**config.mk**
```make
export PLATFORM = ihp-sg13g2
export DESIGN_NAME = uart_rx_oversampled
export DESIGN_NICKNAME = d
export VERILOG_FILES = /design/src/rtl/uart_rx_oversampled.sv
export SDC_FILE = /design/constraint.sdc
export NUM_CORES = 1
export LEC_CHECK = 0
export ABC_CLOCK_PERIOD_IN_PS = 1500
export BUFFER_PORTS_ARGS = -buffer_cell sg13g2_buf_4
export CORE_MARGIN = 35
export CORE_UTILIZATION = 30
export CTS_CLUSTER_DIAMETER = 30
export DETAILED_ROUTE_END_ITERATION = 8
export REMOVE_ABC_BUFFERS = 1
export SYNTH_ARGS = -nofsm -noshare
export SYNTH_HDL_FRONTEND = slang
export SYNTH_SLANG_ARGS = --single-unit
```
**constraint.sdc**
```tcl
create_clock -name clk -period 1.5 [get_ports clk]
set_clock_uncertainty 0.15 [all_clocks]
set_input_delay 0.15 -clock clk [delete_from_list [all_inputs] [get_ports clk]]
set_output_delay 0.15 -clock clk [all_outputs]
set_load 0.02 [all_outputs]
```
**src/rtl/uart_rx_oversampled.sv**
```systemverilog
// uart_rx_oversampled: 8N1 serial receiver with oversampled majority voting
// and a single-entry valid/ready output buffer.
module uart_rx_oversampled #(
    parameter int OVERSAMPLE = 16,
    parameter int DATA_BITS  = 8
) (
    input  logic                 clk,
    input  logic                 rst_n,
    input  logic                 sample_en,
    input  logic                 rx_pin,
    output logic [DATA_BITS-1:0] rx_data,
    output logic                 rx_valid,
    input  logic                 rx_ready,
    output logic                 frame_err,
    output logic                 overrun
);
    // state   | meaning
    // S_IDLE  | line idle, waiting for a low synced line
    // S_START | start bit, re-checked at mid-bit
    // S_DATA  | one voted sample per bit period, LSB first
    // S_STOP  | stop bit sampled at mid-bit
    // S_BREAK | stop bit was low, waiting for the line to go high

    localparam int TW = $clog2(OVERSAMPLE);
    localparam int BW = $clog2(DATA_BITS + 1);
    localparam logic [TW-1:0] TICK_MID = TW'(OVERSAMPLE / 2 - 1);
    localparam logic [TW-1:0] TICK_END = TW'(OVERSAMPLE - 1);
    localparam logic [BW-1:0] BIT_LAST = BW'(DATA_BITS - 1);

    typedef enum logic [2:0] {
        S_IDLE,
        S_START,
        S_DATA,
        S_STOP,
        S_BREAK
    } state_t;

    state_t               state;
    state_t               state_nxt;
    logic                 sync1;
    logic                 sync2;
    logic [2:0]           samp;
    logic                 voted_q;
    logic [TW-1:0]        tick;
    logic [TW-1:0]        tick_nxt;
    logic [BW-1:0]        bit_cnt;
    logic [BW-1:0]        bit_nxt;
    logic [DATA_BITS-1:0] shreg;
    logic                 shift_en;
    logic                 frame_done;
    logic                 stop_bad;

    always_ff @(posedge clk or negedge rst_n) begin
        if (!rst_n) begin
            sync1   <= 1'b1;
            sync2   <= 1'b1;
            samp    <= 3'b111;
            voted_q <= 1'b1;
        end else begin
            sync1 <= rx_pin;
            sync2 <= sync1;
            if (sample_en) begin
                samp    <= {samp[1:0], sync2};
                voted_q <= (samp[0] & samp[1]) | (samp[0] & samp[2]) | (samp[1] & samp[2]);
            end
        end
    end

    always_ff @(posedge clk or negedge rst_n) begin
        if (!rst_n) begin
            state   <= S_IDLE;
            tick    <= '0;
            bit_cnt <= '0;
            shreg   <= '0;
        end else begin
            state   <= state_nxt;
            tick    <= tick_nxt;
            bit_cnt <= bit_nxt;
            if (shift_en) begin
                shreg <= {voted_q, shreg[DATA_BITS-1:1]};
            end
        end
    end

    always_comb begin
        state_nxt  = state;
        tick_nxt   = tick;
        bit_nxt    = bit_cnt;
        shift_en   = 1'b0;
        frame_done = 1'b0;
        stop_bad   = 1'b0;
        if (sample_en) begin
            case (state)
                S_IDLE: begin
                    if (!sync2) begin
                        state_nxt = S_START;
                        tick_nxt  = '0;
                    end
                end
                S_START: begin
                    if (tick == TICK_MID) begin
                        tick_nxt = '0;
                        bit_nxt  = '0;
                        state_nxt = voted_q ? S_IDLE : S_DATA;
                    end else begin
                        tick_nxt = tick + TW'(1);
                    end
                end
                S_DATA: begin
                    if (tick == TICK_END) begin
                        tick_nxt = '0;
                        shift_en = 1'b1;
                        bit_nxt  = bit_cnt + BW'(1);
                        if (bit_cnt == BIT_LAST) begin
                            state_nxt = S_STOP;
                        end
                    end else begin
                        tick_nxt = tick + TW'(1);
                    end
                end
                S_STOP: begin
                    if (tick == TICK_END) begin
                        tick_nxt = '0;
                        if (voted_q) begin
                            frame_done = 1'b1;
                            state_nxt  = S_IDLE;
                        end else begin
                            stop_bad  = 1'b1;
                            state_nxt = S_BREAK;
                        end
                    end else begin
                        tick_nxt = tick + TW'(1);
                    end
                end
                S_BREAK: begin
                    if (voted_q) begin
                        state_nxt = S_IDLE;
                    end
                end
                default: state_nxt = S_IDLE;
            endcase
        end
    end

    // A completing frame wins over a same-cycle drain, so rx_valid stays high.
    always_ff @(posedge clk or negedge rst_n) begin
        if (!rst_n) begin
            rx_data   <= '0;
            rx_valid  <= 1'b0;
            frame_err <= 1'b0;
            overrun   <= 1'b0;
        end else begin
            frame_err <= stop_bad;
            overrun   <= 1'b0;
            if (frame_done) begin
                if (!rx_valid || rx_ready) begin
                    rx_data  <= shreg;
                    rx_valid <= 1'b1;
                end else begin
                    overrun <= 1'b1;
                end
            end else if (rx_valid && rx_ready) begin
                rx_valid <= 1'b0;
            end
        end
    end

endmodule

```
* Word level (Yosys, flattened, before mapping)
Cells that the tools add are included.
** Storage, ports and cells
- Output and inout bits :: 11
- Memories kept :: 0
- Bits in read-only memories :: 0
- Bits in registers :: 36
- Input bits :: 5
- Logic and storage cells :: 78
- Memory bits (writable) :: 0
- Latch bits :: 0
** Operators by class
- Multiplexer cells :: 32
- Shifts and indexed selects :: 0
- Multiply operators :: 0
- Add/sub/neg operators :: 2
- Divide/modulo/power cells :: 0
- Bitwise gates (word level) :: 5
- $lt $le $gt $ge :: 0
- Reduce and logical (&&, ||, !) cells :: 13
- Equal/unequal tests :: 14
** Operators with widths (number)
- 3-bit 2-to-1 mux :: 7
- 4-bit 2-to-1 mux :: 5
- 1-bit 2-to-1 mux :: 16
- 3-bit one-hot mux with 5 select lines :: 1
- 2-bit inequality test (second input constant) :: 6
- 4-bit one-hot mux with 3 select lines :: 1
- 4-bit by 1-bit adder with 4-bit output (second input constant) :: 2
- 4-bit by 3-bit equality test with 1-bit output (second input constant) :: 2
- 4-bit one-hot mux with 2 select lines :: 1
- 7-bit AND reduction :: 1
- 3-bit by 2-bit equality test with 1-bit output (second input constant) :: 2
- 4-bit equality test (second input constant) :: 1
- 2-bit AND reduction :: 2
- 4-bit AND reduction :: 1
- 2-bit nonzero test :: 2
- 1-bit AND :: 3
- 3-bit by 1-bit equality test with 1-bit output (second input constant) :: 1
- 3-bit equality test (second input constant) :: 1
- 3-bit zero test :: 1
- 3-bit AND reduction :: 1
- 3-bit nonzero test :: 1
- 2-bit 2-to-1 mux :: 1
- 2-bit by 1-bit inequality test with 1-bit output (second input constant) :: 1
- 1-bit OR :: 2
- other kinds (4) :: 4

* Logic depth before layout (Yosys ltp)
Gate-level depths: netlist of run 1.
- Depth in word-level cells :: 6
- Mapped depth :: 7

* Worst setup path before layout of run 1
Ideal clock, no wire load.
- Path kind :: register -> register
- Start :: reg tick[1]
- End :: reg rx_data[0]
- Required time :: 1231 ps
- Period minus slack after synthesis :: 1197 ps
- Slack :: 303 ps
- Path buffers :: 1
- Data arrival time :: 928 ps
- Cell stages (with the launch flop) :: 7
- Setup time :: 119 ps
- Cells stage by stage :: dfrbpq_1 and3_1 nand3_1 nor2_2 nand3_1 buf_4 mux2_1
** Between the ends
- Longest elaborated chain between the ends :: 5
** RTL lines
- start: declaration :: RTL line 44 : logic [TW-1:0] tick;
- start signal: assignment :: RTL line 77 : tick <= tick_nxt;
- 4-bit equality test :: RTL line 122 : if (tick == TICK_END) begin
- 1-bit 2-to-1 mux :: RTL line 122
- 1-bit 2-to-1 mux :: RTL line 93 : case (state)
- 1-bit 2-to-1 mux :: RTL line 92 : if (sample_en) begin
- 2-bit AND reduction (no line)
- end signal: assignment :: RTL line 157 : rx_data <= shreg;
- end: declaration :: RTL line 11 : output logic [DATA_BITS-1:0] rx_data,
Every way passes these cells.
A chain may end at the register's enable or synchronous reset.

* Worst setup path in the final report of run 1
- Start :: in sample_en
- End :: reg bit_cnt[3]
** Between the ends
- Longest elaborated chain between the ends :: 1
** RTL lines
- start: declaration :: RTL line 9 : input logic sample_en,
- 4-bit AND reduction (no line)
- end signal: assignment :: RTL line 78 : bit_cnt <= bit_nxt;
- end: declaration :: RTL line 46 : logic [BW-1:0] bit_cnt;
Every way passes these cells.

==> impl_results.md, run 1 <==
- Register bit total from synthesis: 36
- Outcome: completed
- Comb pwr share: 0.124
- Avg Synthesized Cell Area: 21.20 um^2
- TritonCTS clock tree: built
- Y dimension of the die: 168.4 um
- Required time at the worst-slack endpoint: 1440 ps
- Area delta synth->final: 15.05%
- Maximum cell stage delay along the critical path: 350 ps
- Half-perimeter wire length after placement: 3192 um
- Fraction of layout cells with a size suffix above 1: 0.1600
- Post-route worst setup slack: 121.8 ps
- Residual DRC: 0
- Post-DRT Antenna Nets: 0
- Number of tap instances: 0
- Sink count of the clock tree: 36
- Areal power density over the cells: 724.8 mW/mm^2
- Filler Cell Count: 590
- Wirelength per Cell: 24.31 um
- Maximum level of the CTS H-tree: 3
- Max capacitance violation total: 0
- Internal power contribution: 1.953 mW
- Start point of the critical path: sample_en
- Clock Power Share: 0.187
- Slew at the pin with the worst max-slew slack: 221.2 ps
- Area used by multi-input combinational logic: 0.001058 mm^2
- Vias after detailed routing: 1070
- Initial cell density of the core: 0.3139
- Shortest clock period the worst path allows after layout: 1378 ps
- Part of the cycle the worst path needs: 0.9188
- Antenna diode count: 0
- Number of buffers added for setup after CTS: 0
- Sum of overflow across all layers after global routing: 0
- Total design power: 2.422 mW
- Final setup fails: 0
- Root Driver: sg13g2_buf_4
- Aggregate negative setup slack: 0 ps
- Highest net fanout along the worst path: 8
- Die extent in x: 168.4 um
- Sort of element at the end of the critical path: register
- Num CTS Buffers: 9
- Depth of the most critical reg-to-reg path: 5
- Reg-to-reg critical path startpoint: tick[1]$_DFFE_PN0P_
- Post-detailed-routing wire length: 4254 um
- Number of antenna violations at the first check in global routing: 0
- Clock latency on the worst-skew pair: 220 ps
- First drt pass iteration count: 4
- Maximum ir drop on the vdd rail: 4.341 mV
- Critical R2R Capture: shreg[4]$_DFFE_PN0P_
- Arrival time at the worst endpoint: 1320 ps
- Number of global-route vias before repair: 1106
- Max-fanout violation count: 0
- Crit start category: input port
- Maximum number of pins on one net before global-route repair: 9
- RSZ-0062 raised after global routing: false
- Library cells used by synthesis: 22
- Wire length of the first global-routing pass: 6739 um
- Detailed-route vias per instance: 6.114
- CP Buf/Inv Count: 2
- Finished layout cell area: 0.003342 mm^2
- Worst setup path end: bit_cnt[3]$_DFFE_PN0P_
- Number of resized instances in the post-cts repair step: 0
- Initial detailed-routing violation count: 46
- Slowest stage cell, crit path: sg13g2_dlygate4sd3_1
- Boundary pin count: 16
- Yosys warns: 1
- Final estimated routing congestion in global placement: 0.4721
- Reg-to-reg slack, setup: 170 ps
- Switching power of the nets: 0.4690 mW
- Critical path depth in cells: 7
- Part of the total power dissipated in sequential elements: 0.688
- Clk pin slew, worst setup/hold paths: 40 ps
- Class of the worst hold path: in -> reg
- Slew headroom: 0.9118
- CP Class: in -> reg
- Instance area at placement: 0.003141 mm^2
- CP Cell Sequence: dlygate4sd3_1 -> buf_4 -> nand2b_1 -> nor2_1 -> nand2_1 -> or2_1 -> o21ai_1
- Clock tree buffer depth: 2
- Proportion of total power due to net switching: 0.1936
- Maximum clock frequency: 725.6 MHz
- Hold bufs inserted after CTS: 3
- # nets final: 178
- Floorplan Core Area: 0.009253 mm^2
- Sequential share of the synthesized area: 0.6071
- Count of standard-cell rows: 25
- Number of pins exceeding their max-slew limit in the final report: 0
- Number of hold violations in the final report: 0
- Cell count after synthesis: 137
- Worst slack after detailed placement: 193.4 ps
- GRT Util Overall: 0.02143
- Mapped cell area: 0.002905 mm^2
- Storage element area: 0.001764 mm^2
- Worst-case hold slack: 6.902 ps
- Number of I/O port buffers: 15
- P_leak: 386.2 nW
- Area of the die: 0.02836 mm^2
- Cell type group with the largest total delay on the critical path: simple AND/OR/NAND/NOR gates
cells in the mapped netlist (all sizes together):
library cell  number  area (um^2)
dfrbpq            36         1764
or2                3        27.22
a21o               5        63.50
and3               2        25.40
nand3              5        45.36
nor2b              2        18.14
inv                4        21.77
nand2              9        65.32
nand2b             6        59.88
o21ai             16        145.2
buf                3        61.69
a21oi              4        36.29
nand3b             2        25.40
a22oi              1        10.85
mux2              21        381.0
nor2              11        87.09
nor3               5        45.36
or3                1        12.70
and2               1        9.072
power groups by stage:
stage                     Clock, mW  Sequential, mW  Combinational, mW
after floorplan                   0            1.65              0.230
after global placement            0            1.68              0.292
after detailed placement          0            1.69              0.298
after CTS                     0.469            1.67              0.304
after global routing          0.516            1.69              0.342
final                         0.453            1.67              0.302
logic make-up after synthesis:
group / count (synthesis) / synth area share
multiplexers: 21 / 0.1312
flip-flops: 36 / 0.6071
AND/OR/NAND/NOR: 47 / 0.1449
buffers and inverters: 7 / 0.02873
AO/OA/AOI/OAI: 26 / 0.08806
how the worst min path moves through the flow:
stage	start	end	slack, ps	depth (start not counted)
floorplan	sync1$_DFF_PN1_	sync2$_DFF_PN1_	30	0
global placement	sync1$_DFF_PN1_	sync2$_DFF_PN1_	40	0
detailed placement	sync1$_DFF_PN1_	sync2$_DFF_PN1_	40	0
CTS	rx_ready	overrun$_DFF_PN0_	2	3
global route	rx_ready	overrun$_DFF_PN0_	0.5	3
finish	rx_ready	overrun$_DFF_PN0_	7	3
final cells by class:
| class | count | area share |
|---|---|---|
| Sequential cell | 36 | 0.5277 |
| Multi-Input combinational cell | 94 | 0.3165 |
| Timing Repair Buffer | 28 | 0.1037 |
| Clock buffer | 9 | 0.03909 |
| Clock inverter | 4 | 0.006515 |
| Inverter | 4 | 0.006515 |
routing by layer:
metal   GRT usage  wire (um)
Metal5          0          0
Metal4          0         28
Metal3    0.03924       2149
Metal2    0.04714       2077
flip-flops by register name (all words and copies together), names as in the netlist, 3 cells and up:
register / cells
state: 3
tick: 4
samp: 3
bit_cnt: 4
rx_data: 8
shreg: 8
placed cells by master, fill, tap and decap left out, drive strengths merged:
cell type    Yosys  layout
dfrbpq          36      36
buf              3      34
mux2            21      21
o21ai           16      16
nor2            11      11
nand2            9       9
inv              4       8
nand2b           6       6
nand3            5       5
nor3             5       5
a21o             5       5
a21oi            4       4
or2              3       3
dlygate4sd3      0       3
and3             2       2
nor2b            2       2
nand3b           2       2
and2             1       1
a22oi            1       1
or3              1       1
tightest hold or removal path: cells and delay by family:
| kind | cells | cell delay (ps) |
|---|---|---|
| buf+inv | 1 | 60 |
| simple gates | 2 | 130 |
per-stage QoR:
stage / cells / utilization
floorplan: 134 / -
global placement: 159 / 0.3394
detailed placement: 159 / 0.3394
CTS: 175 / 0.3612
global route: 175 / 0.3612
finish: 175 / 0.3612
No activity file was read; power rests on OpenSTA's default activity.
==> inputs of run 2 (changes only) <==
CORE_UTILIZATION = 28   (was 30)
==> impl_results.md, run 2 (synthesis gave the netlist of run 1 again) <==
- Outcome: completed
- Sort of element at the end of the critical path: register
- Number of antenna violations at the first check in global routing: 0
- Clock latency on the worst-skew pair: 220 ps
- Part of the cycle the worst path needs: 0.9186
- Post-detailed-routing wire length: 4242 um
- Class of the worst hold path: in -> reg
- Number of resized instances in the post-cts repair step: 0
- Sum of overflow across all layers after global routing: 0
- Depth of the most critical reg-to-reg path: 5
- Wire length of the first global-routing pass: 6681 um
- Count of standard-cell rows: 26
- Area of the die: 0.02953 mm^2
- Maximum clock frequency: 725.8 MHz
- Commonest cells after routing, fill and taps aside: sg13g2_dfrbpq_1 (36), sg13g2_buf_4 (24), sg13g2_mux2_1 (21), sg13g2_o21ai_1 (16), sg13g2_buf_1 (10)
- TritonCTS clock tree: built
- Aggregate negative setup slack: 0 ps
- Number of global-route vias before repair: 1076
- Post-route worst setup slack: 122.1 ps
- Antenna diode count: 0
- Maximum level of the CTS H-tree: 3
- Top flop regs: rx_data x8, shreg x8
- Reg-to-reg critical path startpoint: tick[1]$_DFFE_PN0P_
- Clock tree buffer depth: 2
- Crit start category: input port
- WHS Endpoint: overrun$_DFF_PN0_
- Reg-to-reg slack, setup: 170 ps
- Arrival time at the worst endpoint: 1320 ps
- Num CTS Buffers: 9
- # nets final: 178
- Vias after detailed routing: 1042
- Root Driver: sg13g2_buf_4
- Post-DRT Antenna Nets: 0
- Final estimated routing congestion in global placement: 0.4923
- Floorplan Core Area: 0.01000 mm^2
- Max-fanout violation count: 0
- First drt pass iteration count: 4
- Max capacitance violation total: 0
- Slew at the pin with the worst max-slew slack: 238.9 ps
- Filler Cell Count: 638
- Area delta synth->final: 14.80%
- Required time at the worst-slack endpoint: 1440 ps
- Die extent in x: 171.9 um
- Number of hold violations in the final report: 0
- Number of pins exceeding their max-slew limit in the final report: 0
- Areal power density over the cells: 722.6 mW/mm^2
- Initial detailed-routing violation count: 41
- Hold bufs inserted after CTS: 3
- Slew headroom: 0.9047
- Shortest clock period the worst path allows after layout: 1378 ps
- Most common cell after layout, fill and taps aside: sg13g2_dfrbpq_1
- Y dimension of the die: 171.9 um
- Hold Startpoint: rx_ready
- Number of tap instances: 0
- Number of I/O port buffers: 15
- RSZ-0062 raised after global routing: false
- Clk pin slew, worst setup/hold paths: 40 ps
- Critical R2R Capture: shreg[1]$_DFFE_PN0P_
- Worst slack after detailed placement: 176.6 ps
- Initial cell density of the core: 0.2905
- Half-perimeter wire length after placement: 3158 um
- Maximum ir drop on the vdd rail: 5.767 mV
- GRT Util Overall: 0.02111
- Number of buffers added for setup after CTS: 0
- P_leak: 434.2 nW
- Number of cells traversed by the worst hold path: 3
- Maximum number of pins on one net before global-route repair: 9
- Detailed-route vias per instance: 5.954
- Residual DRC: 0
- Worst-case hold slack: 8.878 ps
- Boundary pin count: 16
- Sink count of the clock tree: 36
- Wirelength per Cell: 24.24 um
- Final setup fails: 0
- CP Class: in -> reg
- Highest net fanout along the worst path: 8
- Fraction of layout cells with a size suffix above 1: 0.1543
[run 2: cell types whose count changed in the layout (fill, tap and decap cells not counted)]
cell / delta
sg13g2_buf_1: +1
sg13g2_buf_4: -1
[run 2: power by group]
part	internal [mW]	total [mW]	switching (mW)
Combinational	0.171	0.300	0.129
Sequential	1.55	1.66	0.110
Clock	0.227	0.448	0.220
Total	1.95	2.41	0.459
[run 2: cell type report]
class                      instances  area (um^2)  share of cell area
clock buffer                       9        130.6             0.03917
clock inverter                     4        21.77            0.006529
inverter                           4        21.77            0.006529
multi-input combinational         94         1058              0.3172
sequential                        36         1764              0.5288
timing repair buffer              28        339.3              0.1017
[run 2: worst max path at each step]
stage / from / to / slack, ps / depth (start not counted)
3_3_place_gp: tick[1]$_DFFE_PN0P_ / shreg[1]$_DFFE_PN0P_ / 190 / 5
4_1_cts: sample_en / bit_cnt[2]$_DFFE_PN0P_ / 120 / 7
3_5_place_dp: tick[1]$_DFFE_PN0P_ / shreg[1]$_DFFE_PN0P_ / 180 / 5
2_1_floorplan: tick[1]$_DFFE_PN0P_ / rx_data[0]$_DFFE_PN0P_ / 120 / 5
6_report: sample_en / bit_cnt[1]$_DFFE_PN0P_ / 120 / 7
5_1_grt: sample_en / bit_cnt[2]$_DFFE_PN0P_ / 20 / 7
[run 2: worst max-delay path: stages]
cell and delay (ps):
sg13g2_dlygate4sd3_1 360, sg13g2_buf_4 120, sg13g2_nand2b_1 130, sg13g2_nor2_1 110, sg13g2_nand2_1 160, sg13g2_or2_1 190
sg13g2_o21ai_1 110
[run 2: routing by layer]
| layer | global-route usage | wire [um] | part of all wire | vias to the layer above |
|---|---|---|---|---|
| Metal1 | - | - | - | 584 |
| Metal2 | 0.04933 | 2152 | 0.51 | 450 |
| Metal3 | 0.03639 | 2061 | 0.49 | 8 |
| Metal4 | 0 | 28 | 0.0066 | 0 |
| Metal5 | 0 | 0 | 0 | - |
[run 2: through the flow]
| step | std cells | util | area, um^2 | power [mW] |
|---|---|---|---|---|
| final | 175 | 0.3335 | 3335 | 2.410 |
| after global routing | 175 | 0.3335 | 3335 | 2.521 |
| after CTS | 175 | 0.3335 | 3335 | 2.434 |
| after detailed placement | 159 | 0.3133 | 3133 | 1.977 |
| after global placement | 159 | 0.3133 | 3133 | 1.968 |
| after floorplan | 134 | - | 2843 | 1.881 |
